--- src/rtl/r_skid_monitor.sv ---
// r_skid_monitor
//   Two-entry register slice for an AXI-style R channel with a burst monitor
//   watching the downstream side. Every output comes straight from a flop;
//   s_ready is a function of the buffer state only, never of m_ready.
//
// Ports
//   clk            sole clock, rising edge
//   rst_n          asynchronous active-low reset
//   s_valid/s_id/s_data/s_resp/s_last   upstream R beat from the slave
//   s_ready        upstream accept
//   m_valid/m_id/m_data/m_resp/m_last   downstream R beat to the master
//   m_ready        downstream accept
//   burst_done     one-cycle pulse after a last beat is accepted downstream
//   burst_id       ID of the completed burst (valid with burst_done)
//   burst_beats    saturating beat count of the completed burst
//   burst_err      some beat of the completed burst had a non-zero response
//   interleave_err sticky: downstream ID changed in the middle of a burst
module r_skid_monitor #(
    parameter int ID_WIDTH   = 4,
    parameter int DATA_WIDTH = 64,
    parameter int RESP_WIDTH = 2,
    parameter int CNT_WIDTH  = 8
) (
    input  logic                  clk,
    input  logic                  rst_n,
    input  logic                  s_valid,
    input  logic [ID_WIDTH-1:0]   s_id,
    input  logic [DATA_WIDTH-1:0] s_data,
    input  logic [RESP_WIDTH-1:0] s_resp,
    input  logic                  s_last,
    output logic                  s_ready,
    output logic                  m_valid,
    output logic [ID_WIDTH-1:0]   m_id,
    output logic [DATA_WIDTH-1:0] m_data,
    output logic [RESP_WIDTH-1:0] m_resp,
    output logic                  m_last,
    input  logic                  m_ready,
    output logic                  burst_done,
    output logic [ID_WIDTH-1:0]   burst_id,
    output logic [CNT_WIDTH-1:0]  burst_beats,
    output logic                  burst_err,
    output logic                  interleave_err
);

    typedef enum logic [1:0] {
        EMPTY = 2'd0,
        ONE   = 2'd1,
        FULL  = 2'd2
    } state_t;

    // Saturating increment of the beat counter.
    function automatic logic [CNT_WIDTH-1:0] sat_inc(input logic [CNT_WIDTH-1:0] v);
        logic [CNT_WIDTH-1:0] r;
        if (v == {CNT_WIDTH{1'b1}}) begin
            r = v;
        end else begin
            r = v + CNT_WIDTH'(1'b1);
        end
        return r;
    endfunction

    state_t                state_r;
    logic                  s_ready_r;
    logic                  m_valid_r;

    // OUT register: the beat presented downstream
    logic [ID_WIDTH-1:0]   out_id_r;
    logic [DATA_WIDTH-1:0] out_data_r;
    logic [RESP_WIDTH-1:0] out_resp_r;
    logic                  out_last_r;

    // SKID register: the beat caught while OUT was stalled
    logic [ID_WIDTH-1:0]   skid_id_r;
    logic [DATA_WIDTH-1:0] skid_data_r;
    logic [RESP_WIDTH-1:0] skid_resp_r;
    logic                  skid_last_r;

    logic [CNT_WIDTH-1:0]  cnt_r;
    logic                  err_r;
    logic [ID_WIDTH-1:0]   start_id_r;
    logic                  burst_done_r;
    logic [ID_WIDTH-1:0]   burst_id_r;
    logic [CNT_WIDTH-1:0]  burst_beats_r;
    logic                  burst_err_r;
    logic                  ierr_r;

    logic                  up_hs_s;
    logic                  dn_hs_s;
    logic                  resp_nz_s;

    assign up_hs_s   = s_valid & s_ready_r;
    assign dn_hs_s   = m_valid_r & m_ready;
    assign resp_nz_s = (out_resp_r != {RESP_WIDTH{1'b0}});

    // Slice FSM: state, handshake flags and the OUT/SKID payload registers.
    always_ff @(posedge clk or negedge rst_n) begin
        if (!rst_n) begin
            state_r     <= EMPTY;
            s_ready_r   <= 1'b0;
            m_valid_r   <= 1'b0;
            out_id_r    <= {ID_WIDTH{1'b0}};
            out_data_r  <= {DATA_WIDTH{1'b0}};
            out_resp_r  <= {RESP_WIDTH{1'b0}};
            out_last_r  <= 1'b0;
            skid_id_r   <= {ID_WIDTH{1'b0}};
            skid_data_r <= {DATA_WIDTH{1'b0}};
            skid_resp_r <= {RESP_WIDTH{1'b0}};
            skid_last_r <= 1'b0;
        end else begin
            case (state_r)
                EMPTY: begin
                    // s_ready is low only for the first cycle after reset
                    s_ready_r <= 1'b1;
                    if (up_hs_s) begin
                        out_id_r   <= s_id;
                        out_data_r <= s_data;
                        out_resp_r <= s_resp;
                        out_last_r <= s_last;
                        m_valid_r  <= 1'b1;
                        state_r    <= ONE;
                    end
                end
                ONE: begin
                    if (up_hs_s && dn_hs_s) begin
                        out_id_r   <= s_id;
                        out_data_r <= s_data;
                        out_resp_r <= s_resp;
                        out_last_r <= s_last;
                    end else if (up_hs_s) begin
                        skid_id_r   <= s_id;
                        skid_data_r <= s_data;
                        skid_resp_r <= s_resp;
                        skid_last_r <= s_last;
                        s_ready_r   <= 1'b0;
                        state_r     <= FULL;
                    end else if (dn_hs_s) begin
                        m_valid_r <= 1'b0;
                        state_r   <= EMPTY;
                    end
                end
                FULL: begin
                    if (dn_hs_s) begin
                        out_id_r   <= skid_id_r;
                        out_data_r <= skid_data_r;
                        out_resp_r <= skid_resp_r;
                        out_last_r <= skid_last_r;
                        s_ready_r  <= 1'b1;
                        state_r    <= ONE;
                    end
                end
                default: begin
                    s_ready_r <= 1'b0;
                    m_valid_r <= 1'b0;
                    state_r   <= EMPTY;
                end
            endcase
        end
    end

    // Burst monitor: counts downstream beats, reports completion, flags interleave.
    always_ff @(posedge clk or negedge rst_n) begin
        if (!rst_n) begin
            cnt_r         <= {CNT_WIDTH{1'b0}};
            err_r         <= 1'b0;
            start_id_r    <= {ID_WIDTH{1'b0}};
            burst_done_r  <= 1'b0;
            burst_id_r    <= {ID_WIDTH{1'b0}};
            burst_beats_r <= {CNT_WIDTH{1'b0}};
            burst_err_r   <= 1'b0;
            ierr_r        <= 1'b0;
        end else begin
            burst_done_r <= 1'b0;
            if (dn_hs_s) begin
                // A zero counter marks the first beat of a burst; its ID is the reference
                if (cnt_r == {CNT_WIDTH{1'b0}}) begin
                    start_id_r <= out_id_r;
                end else if (out_id_r != start_id_r) begin
                    ierr_r <= 1'b1;
                end
                if (out_last_r) begin
                    burst_done_r  <= 1'b1;
                    burst_beats_r <= sat_inc(cnt_r);
                    burst_id_r    <= out_id_r;
                    burst_err_r   <= err_r | resp_nz_s;
                    cnt_r         <= {CNT_WIDTH{1'b0}};
                    err_r         <= 1'b0;
                end else begin
                    cnt_r <= sat_inc(cnt_r);
                    err_r <= err_r | resp_nz_s;
                end
            end
        end
    end

    assign s_ready        = s_ready_r;
    assign m_valid        = m_valid_r;
    assign m_id           = out_id_r;
    assign m_data         = out_data_r;
    assign m_resp         = out_resp_r;
    assign m_last         = out_last_r;
    assign burst_done     = burst_done_r;
    assign burst_id       = burst_id_r;
    assign burst_beats    = burst_beats_r;
    assign burst_err      = burst_err_r;
    assign interleave_err = ierr_r;

endmodule

--- config.mk ---
export PLATFORM = ihp-sg13g2
export DESIGN_NAME = r_skid_monitor
export DESIGN_NICKNAME = d
export VERILOG_FILES = /design/src/rtl/r_skid_monitor.sv
export SDC_FILE = /design/constraint.sdc
export NUM_CORES = 1
export LEC_CHECK = 0
export ABC_AREA = 0
export BUFFER_PORTS_ARGS = -buffer_cell sg13g2_buf_4
export CORE_UTILIZATION = 56
export DETAILED_ROUTE_END_ITERATION = 12
export GPL_TIMING_DRIVEN = 0
export PLACE_DENSITY = 0.83
export SLEW_MARGIN = 20
export SYNTH_ARGS = -nofsm -noshare
export SYNTH_HDL_FRONTEND = slang
export SYNTH_SLANG_ARGS = --single-unit
--- constraint.sdc ---
create_clock -name clk -period 1.3 [get_ports clk]
set_clock_uncertainty 0.15 [all_clocks]
set_input_delay 0.26 -clock clk [delete_from_list [all_inputs] [get_ports clk]]
set_output_delay 0.26 -clock clk [all_outputs]
set_load 0.05 [all_outputs]
==> results.ini, run 1 <==
[status]
run_status = finished, violations left
failed_checks = max-fanout violations, negative setup slack

[global_route]
gr-total-overflow = 0
first_global_vias = 6224
first_pass_grt_wire_length_mm = 47.4
groute.usage.overall_pct = 10.8
antenna_violations_before_repair = 0
grt_start_max_net_pins = 17

[place]
buffers_on_ports = 162
dp_hpwl_mm = 20.8
place_worst_setup_slack_ns = -1.09
gpl.final_weighted_congestion = 0.555

[final_layout]
layout-drive-gt1-share_pct = 32.5
finalNetCount = 992
insertedDiodeCount = 0
layout.filler_cells = 722
register_area_sq_um = 8530
syn_to_final_growth_pct = 46.3
multiInputGateArea_sq_um = 5000

[sta]
totalNegativeSetupSlack_ns = -1.19
final_period_minus_worst_setup_slack_ns = 1.34
worst_slew_pin_slew_ns = 0.278
setup_ws_ns = -0.0401
max_freq_mhz = 746
report.final.hold_viol_count = 0
fanout_violations = 1
grt_setup_unrepaired = true
report.final.setup_viol = 65
post-route-period-util_pct = 103
finalMaxSlewViolations = 0
worst_slew_margin_rel_pct = 88.9

[setup_path]
cpMostUsedCell = sg13g2_buf_16
worst_path_largest_cell_delay_ns = 0.18
worst-endpoint-required_ns = 1.40
worst_path_max_delay_cell = sg13g2_dfrbpq_2
critical_path.cell_chain = and2_1 > buf_8 > buf_16 > nor3_2 > buf_8 > buf_16 > buf_16 > buf_16 > mux2_1
timing_worst_setup_path_type = reg2reg
cp.arrival_ns = 1.44
start_kind = flop
endpoint_class_of_the_critical_path = flop
path_max_fanout = 8

[logic_synthesis]
synth_warnings = 1
ys_ff_latch = 174
fraction_of_the_yosys_area_taken_by_sequential_cells_pct = 58.6
postSynthAreaPerCell_sq_um = 27.0
synth_largest_type_area_fraction_pct = 58.6
post_synth_inst_count = 539
synthesis.nets = 614
yosysTopAreaCell = sg13g2_dfrbpq_1
mappedNetlistArea_sq_um = 14500
yosysUniqueCellTypes = 30
post_synth_main_area_contributors = sg13g2_dfrbpq_1 59%, sg13g2_mux2_1 28%, sg13g2_buf_16 5.0%

[detailed_routing]
number_of_nets_with_antenna_violations_after_routing = 0
avgViaCountPerCell = 6.27
drc = 0
detailedRoute.firstPassIterationCount = 4
dr_total_vias = 5824
drt_first_iter_violations = 379
wire_per_inst_um = 34.8
finalWirelength_mm = 32.3

[clock_network]
skew_pair_late_insertion_delay_ns = 0.37
htree_levels = 5
ctsLongestPathBuffers = 3
cts_inserted_buffers = 49
clk_pin_slew_ns = 0.03
cts.sink_count = 174
root_buffer = sg13g2_buf_8
tritoncts_clock_tree = done

[flow_run]
timing.max_cap.violations = 0

[pwr]
static-leakage-power_nw = 540
vdd_ir_drop_max_mv = 6.16
seq_power_share_pct = 55.2
power_density_nw_per_um2 = 614
power.combinational.fraction_pct = 3.0
cell_internal_power_mw = 11.1
power_switching_share_pct = 14.8
p_clk_share_pct = 41.8
power.net_switching_mw = 1.93

[floorplanning]
rows = 42
die_h_um = 196
overall_die_width_um = 196
well_tap_count = 0
die_area_sq_um = 38500
core_area_sq_um = 25500
effective_utilization_at_floorplan_pct = 57.0
top_level_ports = 163

[hold_path]
holdCritPathClass = in2reg

worst max-delay path: cells and delay by family (launching register included):
kind	cells	cell delay, ns
mux	1	0.17
flops	1	0.18
simple gates	2	0.20
buf+inv	6	0.51
timing repair:
item,in CTS,in global routing
resized for setup,102,32
pin swaps,7,7
hold buffers,72,0
endpoints found under the setup margin,162,149
gates cloned,0,0
setup buffers,18,16
endpoints found under the hold margin,72,0
power by group through the flow:
| stage | logic, mW | registers (mW) | clock network, mW |
|---|---|---|---|
| 2_1_floorplan | 0.00214 | 7.28 | 0 |
| 3_3_place_gp | 0.201 | 7.28 | 0 |
| 3_5_place_dp | 0.235 | 7.27 | 0 |
| 4_1_cts | 0.379 | 7.21 | 5.44 |
| 5_1_grt | 0.413 | 7.20 | 5.72 |
| 6_report | 0.391 | 7.21 | 5.45 |
per-layer routing:
layer	global-route usage (%)	routed length (um)
Metal4	0.0346	588
Metal3	15.1	12500
Metal5	0	20
Metal2	29.8	19200
through the flow:
stage	instances	area, sq um	hold slack (ns)	util [%]	power (mW)
after global placement	701	16900	0.125	66.2	7.48
final	929	21300	0.0546	83.3	13.1
after detailed placement	763	17300	0.129	67.9	7.51
after global routing	929	21300	0.0564	83.3	13.3
after floorplan	539	14500	0.119	-	7.28
after CTS	914	20900	0.0406	81.8	13.0
state kept, by name (all words and copies together), names as in the netlist, 2 cells and up:
| signal | flops |
|---|---|
| m_data | 64 |
| skid_id_r | 4 |
| m_id | 4 |
| skid_resp_r | 2 |
| burst_beats | 8 |
| skid_data_r | 64 |
| burst_id | 4 |
| cnt_r | 8 |
| m_resp | 2 |
| start_id_r | 4 |
| state_r | 2 |
logic make-up (layout without fill, tap and decap cells):
kind of cell	Yosys count	count (layout)	share of synthesized area [%]
muxes	222	222	27.7
DFF	174	174	58.6
and+or+nand+nor	53	53	3.28
buffers and inverters	45	435	7.14
AOI/OAI and AO/OA	40	40	2.78
xor gates and xnor gates	5	5	0.499
synthesized netlist by cell type:
library cell,n
sg13g2_nor3_2,1
sg13g2_inv_1,10
sg13g2_a21o_1,3
sg13g2_mux2_1,222
sg13g2_nand3b_1,2
sg13g2_nand4_1,3
sg13g2_a21oi_2,2
sg13g2_xnor2_1,4
sg13g2_buf_2,10
sg13g2_xor2_1,1
sg13g2_buf_8,4
sg13g2_buf_4,5
sg13g2_and4_1,1
sg13g2_dfrbpq_1,174
sg13g2_or2_1,3
sg13g2_nand3_1,9
sg13g2_nor2_2,1
sg13g2_nor3_1,1
sg13g2_buf_16,16
sg13g2_nor2b_1,1
sg13g2_nor2_1,7
sg13g2_o21ai_1,18
sg13g2_nand2b_1,1
sg13g2_nand2_1,15
sg13g2_a21oi_1,10
sg13g2_a22oi_1,5
sg13g2_nor4_1,3
sg13g2_and2_1,4
sg13g2_a221oi_1,2
sg13g2_nor2b_2,1
layout make-up:
| class | instances | share of cell area, % |
|---|---|---|
| plain buffers | 32 | 4.67 |
| inverters | 10 | 0.273 |
| clock buffers | 49 | 7.07 |
| repair buffers | 330 | 24.0 |
| multi-input cells | 320 | 23.5 |
| flip-flops and latches | 174 | 40.1 |
| clock inverters | 14 | 0.358 |
placed cells by master (no fill, tap or decap), types with 14 or more instances in the layout:
master,count
sg13g2_mux2_1,222
sg13g2_dfrbpq_1,168
sg13g2_buf_4,167
sg13g2_dlygate4sd3_1,72
sg13g2_buf_8,65
sg13g2_buf_1,52
sg13g2_buf_16,44
sg13g2_inv_1,22
sg13g2_o21ai_1,18
sg13g2_nand2_1,14
final timing paths:
path	start	to	slack, ns	cells after the start
worst max-delay path	m_valid	skid_data_r[18]	-0.04	9
worst min-delay path	s_valid	s_ready	0.05	4
worst max register to register	m_valid	skid_data_r[18]	-0.04	9
worst min register to register	interleave_err	interleave_err	0.14	1
max in group asynchronous	rst_n	skid_data_r[8]	0.13	5
min in group asynchronous	rst_n	state_r[1]	0.27	3
No activity file was read; power rests on OpenSTA's default activity.
==> run 2, diff against run 1 <==
--- a/config.mk
+++ b/config.mk
@@ -10,7 +10,8 @@
 export CORE_UTILIZATION = 56
 export DETAILED_ROUTE_END_ITERATION = 12
 export GPL_TIMING_DRIVEN = 0
-export PLACE_DENSITY = 0.83
+export PLACE_DENSITY = 0.87
+export REMOVE_ABC_BUFFERS = 1
 export SLEW_MARGIN = 20
 export SYNTH_ARGS = -nofsm -noshare
 export SYNTH_HDL_FRONTEND = slang
==> results.ini, run 2 (synthesized netlist as in run 1, its figures left out) <==
[global_route]
grt_use_metal4_pct = 0.553  ; +0.52 points
first_global_vias = 6339  ; +1.8%
antenna_violations_before_repair = 0  ; unchanged
first_pass_grt_wire_length_mm = 50.4  ; +6.3%
gr-total-overflow = 0  ; unchanged
busiest_layer = Metal2
groute.usage.overall_pct = 11.6  ; +0.77 points
grt_use_metal3_pct = 16.3  ; +1.2 points
grt_start_max_net_pins = 17  ; unchanged
metal2_usage_pct = 31.3  ; +1.5 points

[sta]
post-route-period-util_pct = 104  ; +0.82 points
worst_slew_margin_rel_pct = 88.6  ; -0.32 points
worst_slew_pin_slew_ns = 0.286  ; +0.00799 ns
max_freq_mhz = 740  ; -0.79%
finalMaxSlewViolations = 0  ; unchanged
timing.hold.ws_ns = 0.0929  ; +0.0383 ns
final_period_minus_worst_setup_slack_ns = 1.35  ; +0.0107 ns
fanout_violations = 1  ; unchanged
report.final.hold_viol_count = 0  ; unchanged
grt_setup_unrepaired = true
setup_ws_ns = -0.0509  ; -0.0107 ns
report.final.setup_viol = 70  ; +7.7%
totalNegativeSetupSlack_ns = -1.42  ; -0.229 ns

[hold_path]
min_delay_path_depth = 4  ; unchanged
min_from = s_valid
holdCritPathClass = in2reg
timing.hold.worst_endpoint = s_ready

[setup_path]
worst-endpoint-required_ns = 1.40  ; about the same
critical_path.cell_chain = and2_2 > buf_8 > nor3_2 > buf_8 > buf_16 > buf_16 > buf_16 > mux2_1
cpMostUsedCell = sg13g2_buf_16
path_max_fanout = 8  ; unchanged
crit_buf_inv = 5  ; -1
cp.depth = 8  ; -1
critical_path.reg2reg.startpoint = m_valid
endpoint_class_of_the_critical_path = flop
cp.arrival_ns = 1.45  ; about the same
timing_worst_setup_path_type = reg2reg
r2r.worst_path.cells = 8  ; -1
worst_path_largest_cell_delay_ns = 0.20  ; +0.02 ns
worst_path_max_delay_cell = sg13g2_dfrbpq_2
start_kind = flop
rr_endpoint = skid_data_r[51]
cpLargestDelayFamily = buffers and inverters
rrSetupSlack_ns = -0.05  ; about the same

[detailed_routing]
avgViaCountPerCell = 6.60  ; +5.2%
dr_total_vias = 5990  ; +2.9%
drc = 0  ; unchanged
number_of_nets_with_antenna_violations_after_routing = 0  ; unchanged
finalWirelength_mm = 34.3  ; +6.2%
drt_first_iter_violations = 408  ; +7.7%
detailedRoute.firstPassIterationCount = 4  ; unchanged
wire_per_inst_um = 37.8  ; +8.7%

[final_layout]
layout.filler_cells = 758  ; +5.0%
fin_util_pct = 80.4  ; -2.9 points
layout-drive-gt1-share_pct = 32.4  ; -0.13 points
final_cell_mix = 222 x sg13g2_mux2_1, 175 x sg13g2_buf_4, 168 x sg13g2_dfrbpq_1
syn_to_final_growth_pct = 41.2
finalNetCount = 971  ; -2.1%
insertedDiodeCount = 0  ; unchanged
stdcell_count = 908  ; -2.3%
most_common_cell_after_layout_fill_and_taps_aside = sg13g2_mux2_1

[flow_run]
timing.max_cap.violations = 0  ; unchanged

[clock_network]
cts.sink_count = 174  ; unchanged
ctsLongestPathBuffers = 3  ; unchanged
cts_inserted_buffers = 49  ; unchanged
skew_pair_late_insertion_delay_ns = 0.38  ; about the same
root_buffer = sg13g2_buf_8
clk_pin_slew_ns = 0.03  ; about the same
tritoncts_clock_tree = done
htree_levels = 5  ; unchanged

[floorplanning]
top_level_ports = 163  ; unchanged
rows = 42  ; unchanged
die_h_um = 196  ; unchanged
core_area_sq_um = 25500  ; unchanged
effective_utilization_at_floorplan_pct = 57.0  ; unchanged
die_area_sq_um = 38500  ; unchanged
well_tap_count = 0  ; unchanged
overall_die_width_um = 196  ; unchanged

[place]
dp_hpwl_mm = 20.8  ; about the same
dpl.cell_count = 743  ; -2.6%
buffers_on_ports = 162  ; unchanged
gpl.final_weighted_congestion = 0.563  ; +1.4%

[pwr]
power_density_nw_per_um2 = 640  ; +4.3%
report.power.total_mw = 13.1  ; +0.65%
static-leakage-power_nw = 566  ; +4.9%
vdd_ir_drop_max_mv = 12.7  ; +110%

[status]
failed_checks = max-fanout violations, negative setup slack
run_status = finished, violations left

[run 2: changes by cell type in the layout (fill, tap and decap cells not counted), moves of 7 or more]
cell / before / now
sg13g2_buf_16: 44 / 33
sg13g2_buf_4: 167 / 175
sg13g2_buf_2: 11 / 18
sg13g2_buf_1: 52 / 43
sg13g2_buf_8: 65 / 49
[run 2: report_power, final]
group	internal [mW]	switching (mW)
clock	3.69	1.85
combinational	0.235	0.157
sequential	7.21	0
total	11.1	2.01
[run 2: repair_timing]
item | in CTS | in global routing
hold buffers | 71 | 1
endpoints found under the setup margin | 172 | 173
endpoints found under the hold margin | 71 | 1
setup buffers | 17 | 15
resized for setup | 106 | 45
pin swaps | 5 | 5
[run 2: layer usage]
metal	part of all wire [%]	vias to the layer above	wire, um
Metal3	40	223	13700
Metal2	55	2963	19000
Metal4	4.5	2	1560
Metal1	-	2802	-
Metal5	0.082	-	28
[run 2: cell type report]
cell class	count	area (sq um)	area share, %
clock buffer	49	1500	7.33
clock inverter	14	76.2	0.371
sequential	174	8530	41.6
multi-input combinational	320	5010	24.4
timing repair buffer	341	5340	26.0
inverter	10	61.7	0.300
[run 2: through the flow]
| step | worst slack [ns] | cell area [sq um] |
|---|---|---|
| final | -0.0509 | 20500 |
| after global routing | -0.0934 | 20500 |
| after CTS | -0.0116 | 20000 |
| after detailed placement | -0.971 | 16500 |
| after global placement | -2.59 | 15900 |
| after floorplan | -1.66 | 13600 |
[run 2: worst max-delay path by stage]
| stage | start | to | slack [ns] |
|---|---|---|---|
| 2_1_floorplan | m_valid | skid_data_r[0] | -1.66 |
| 3_3_place_gp | m_ready | skid_data_r[31] | -2.59 |
| 3_5_place_dp | m_ready | m_data[44] | -0.97 |
| 4_1_cts | state_r[1] | skid_data_r[31] | -0.01 |
| 5_1_grt | state_r[1] | m_data[53] | -0.09 |
| 6_report | m_valid | skid_data_r[51] | -0.05 |
[run 2: worst reg2reg max path, stage by stage, from the launching register on]
cell,delay (ns)
sg13g2_dfrbpq_2,0.20
sg13g2_and2_2,0.10
sg13g2_buf_8,0.09
sg13g2_nor3_2,0.16
sg13g2_buf_8,0.13
sg13g2_buf_16,0.08
sg13g2_buf_16,0.07
sg13g2_buf_16,0.07
sg13g2_mux2_1,0.17
==> run 3, diff against run 2 <==
--- a/config.mk
+++ b/config.mk
@@ -7,11 +7,12 @@
 export LEC_CHECK = 0
 export ABC_AREA = 0
 export BUFFER_PORTS_ARGS = -buffer_cell sg13g2_buf_4
+export CAP_MARGIN = 20
 export CORE_UTILIZATION = 56
 export DETAILED_ROUTE_END_ITERATION = 12
 export GPL_TIMING_DRIVEN = 0
+export HOLD_SLACK_MARGIN = 0.1
 export PLACE_DENSITY = 0.87
-export REMOVE_ABC_BUFFERS = 1
 export SLEW_MARGIN = 20
 export SYNTH_ARGS = -nofsm -noshare
 export SYNTH_HDL_FRONTEND = slang
==> results.ini, run 3 (synthesized netlist as in run 1, its figures left out) <==
[status]
run_status = finished, violations left
failed_checks = max-fanout violations, negative setup slack

[detailed_routing]
dr_total_vias = 6139  ; +2.5%
finalWirelength_mm = 35.9  ; +4.6%
metal2Wirelength_mm = 20.7  ; +8.7%
metal4WireLength_mm = 1.63  ; +4.7%
detailedRoute.firstPassIterationCount = 5  ; +1
drc = 0  ; unchanged
wire_per_inst_um = 38.4  ; +1.7%
drt_first_iter_violations = 495  ; +21%
avgViaCountPerCell = 6.57  ; -0.37%
metal3RoutedLength_mm = 13.6  ; -1.0%
number_of_nets_with_antenna_violations_after_routing = 0  ; unchanged

[setup_path]
critical_path.reg2reg.startpoint = m_valid
worst-endpoint-required_ns = 1.39  ; about the same
cp.arrival_ns = 1.46  ; about the same
start_kind = input pin
endpoint_class_of_the_critical_path = flop
path_max_fanout = 8  ; unchanged
timing_worst_setup_path_type = in2reg
r2r.worst_path.cells = 8  ; unchanged
rr_endpoint = skid_data_r[36]
rrSetupSlack_ns = -0.06  ; about the same

[sta]
setup_ws_ns = -0.0701  ; -0.0192 ns
final_period_minus_worst_setup_slack_ns = 1.37  ; +0.0192 ns
worst_slew_margin_rel_pct = 87.2  ; -1.4 points
max_freq_mhz = 730  ; -1.4%
worst_slew_pin_slew_ns = 0.320  ; +0.0341 ns
grt_setup_unrepaired = true
timing.hold.ws_ns = 0.103  ; +0.0105 ns
fanout_violations = 1  ; unchanged
report.final.hold_viol_count = 0  ; unchanged
post-route-period-util_pct = 105  ; +1.5 points
report.final.setup_viol = 133  ; +90%
finalMaxSlewViolations = 0  ; unchanged

[final_layout]
final_cell_mix = 222 x sg13g2_mux2_1, 171 x sg13g2_buf_4, 168 x sg13g2_dfrbpq_1
stdcell_count = 934  ; +2.9%
syn_to_final_growth_pct = 46.6
layout-drive-gt1-share_pct = 32.4  ; +0.062 points
most_common_cell_after_layout_fill_and_taps_aside = sg13g2_mux2_1
insertedDiodeCount = 0  ; unchanged
finalNetCount = 997  ; +2.7%

[global_route]
groute.usage.overall_pct = 11.8  ; +0.23 points
first_global_vias = 6335  ; -0.063%
first_pass_grt_wire_length_mm = 51.2  ; +1.5%
grt_start_max_net_pins = 17  ; unchanged
antenna_violations_before_repair = 0  ; unchanged
gr-total-overflow = 0  ; unchanged

[clock_network]
tritoncts_clock_tree = done
skew_pair_late_insertion_delay_ns = 0.37  ; about the same
clk_pin_slew_ns = 0.03  ; about the same
htree_levels = 5  ; unchanged
ctsLongestPathBuffers = 3  ; unchanged
root_buffer = sg13g2_buf_8
cts_inserted_buffers = 49  ; unchanged
cts.sink_count = 174  ; unchanged

[floorplanning]
effective_utilization_at_floorplan_pct = 57.0  ; unchanged
core_area_sq_um = 25500  ; unchanged
die_area_sq_um = 38500  ; unchanged
die_h_um = 196  ; unchanged
well_tap_count = 0  ; unchanged
overall_die_width_um = 196  ; unchanged
top_level_ports = 163  ; unchanged
rows = 42  ; unchanged

[place]
buffers_on_ports = 162  ; unchanged
dpl.cell_count = 762  ; +2.6%
gpl.final_weighted_congestion = 0.576  ; +2.4%
dp_hpwl_mm = 21.3  ; +2.7%
place_worst_setup_slack_ns = -1.09  ; -0.120 ns

[flow_run]
timing.max_cap.violations = 0  ; unchanged

[hold_path]
holdCritPathClass = in2async

[pwr]
static-leakage-power_nw = 544  ; -3.9%
vdd_ir_drop_max_mv = 6.65  ; -48%
report.power.total_mw = 13.1  ; about the same
power_density_nw_per_um2 = 616  ; -3.8%

## run 3: per-stage QoR
stage / area [sq um] / util (%) / setup TNS, ns
6_report: 21300 / 83.5 / -3.40
5_1_grt: 21300 / 83.5 / -8.76
4_1_cts: 20900 / 81.8 / 0
3_5_place_dp: 17300 / 67.9 / -108.53
3_3_place_gp: 16900 / 66.2 / -68.10
2_1_floorplan: 14500 / - / 0
## run 3: worst max path at each step
| stage | start | endpoint | slack (ns) | cells after the start |
|---|---|---|---|---|
| 3_5_place_dp | m_ready | skid_data_r[30] | -1.09 | 10 |
| 2_1_floorplan | s_ready | skid_data_r[0] | 0.01 | 5 |
| 6_report | m_ready | m_data[37] | -0.07 | 9 |
| 4_1_cts | state_r[1] | m_data[34] | 0.008 | 8 |
| 5_1_grt | s_ready | m_data[37] | -0.12 | 8 |
| 3_3_place_gp | rst_n | m_data[6] | -0.42 | 1 |
## run 3: power by group
group | switching (mW) | internal [mW] | total [mW]
Clock | 1.84 | 3.68 | 5.52
Sequential | 0 | 7.21 | 7.21
Combinational | 0.164 | 0.239 | 0.403
## run 3: final cells by class
class | count | area [sq um]
sequential | 174 | 8530
timing repair buffer | 336 | 5240
multi-input combinational | 320 | 5000
fill | 670 | 4200
clock buffer | 49 | 1500
buffer | 31 | 911
clock inverter | 14 | 76.2
inverter | 10 | 56.2
## run 3: critical path, stage by stage
cell	delay, ns
sg13g2_buf_4	0.07
sg13g2_dlygate4sd3_1	0.38
sg13g2_nand3_1	0.12
sg13g2_a21oi_2	0.13
sg13g2_a21oi_2	0.07
sg13g2_buf_16	0.12
sg13g2_buf_16	0.08
sg13g2_buf_16	0.08
sg13g2_mux2_1	0.16
## run 3: repair_timing
action                     in CTS  in global routing
gates resized for setup       100                 31
setup buffers                  13                 26
pin swaps                       7                 10
hold buffers                   76                  0
setup endpoints to repair     165                145
hold endpoints to repair      146                  0
## run 3: layer usage
metal	vias up	GRT usage (%)	part of all wire, %
Metal1	2858	-	-
Metal2	3070	32.5	58
Metal3	207	16.2	38
Metal4	4	0.530	4.5
Metal5	-	0	0.039
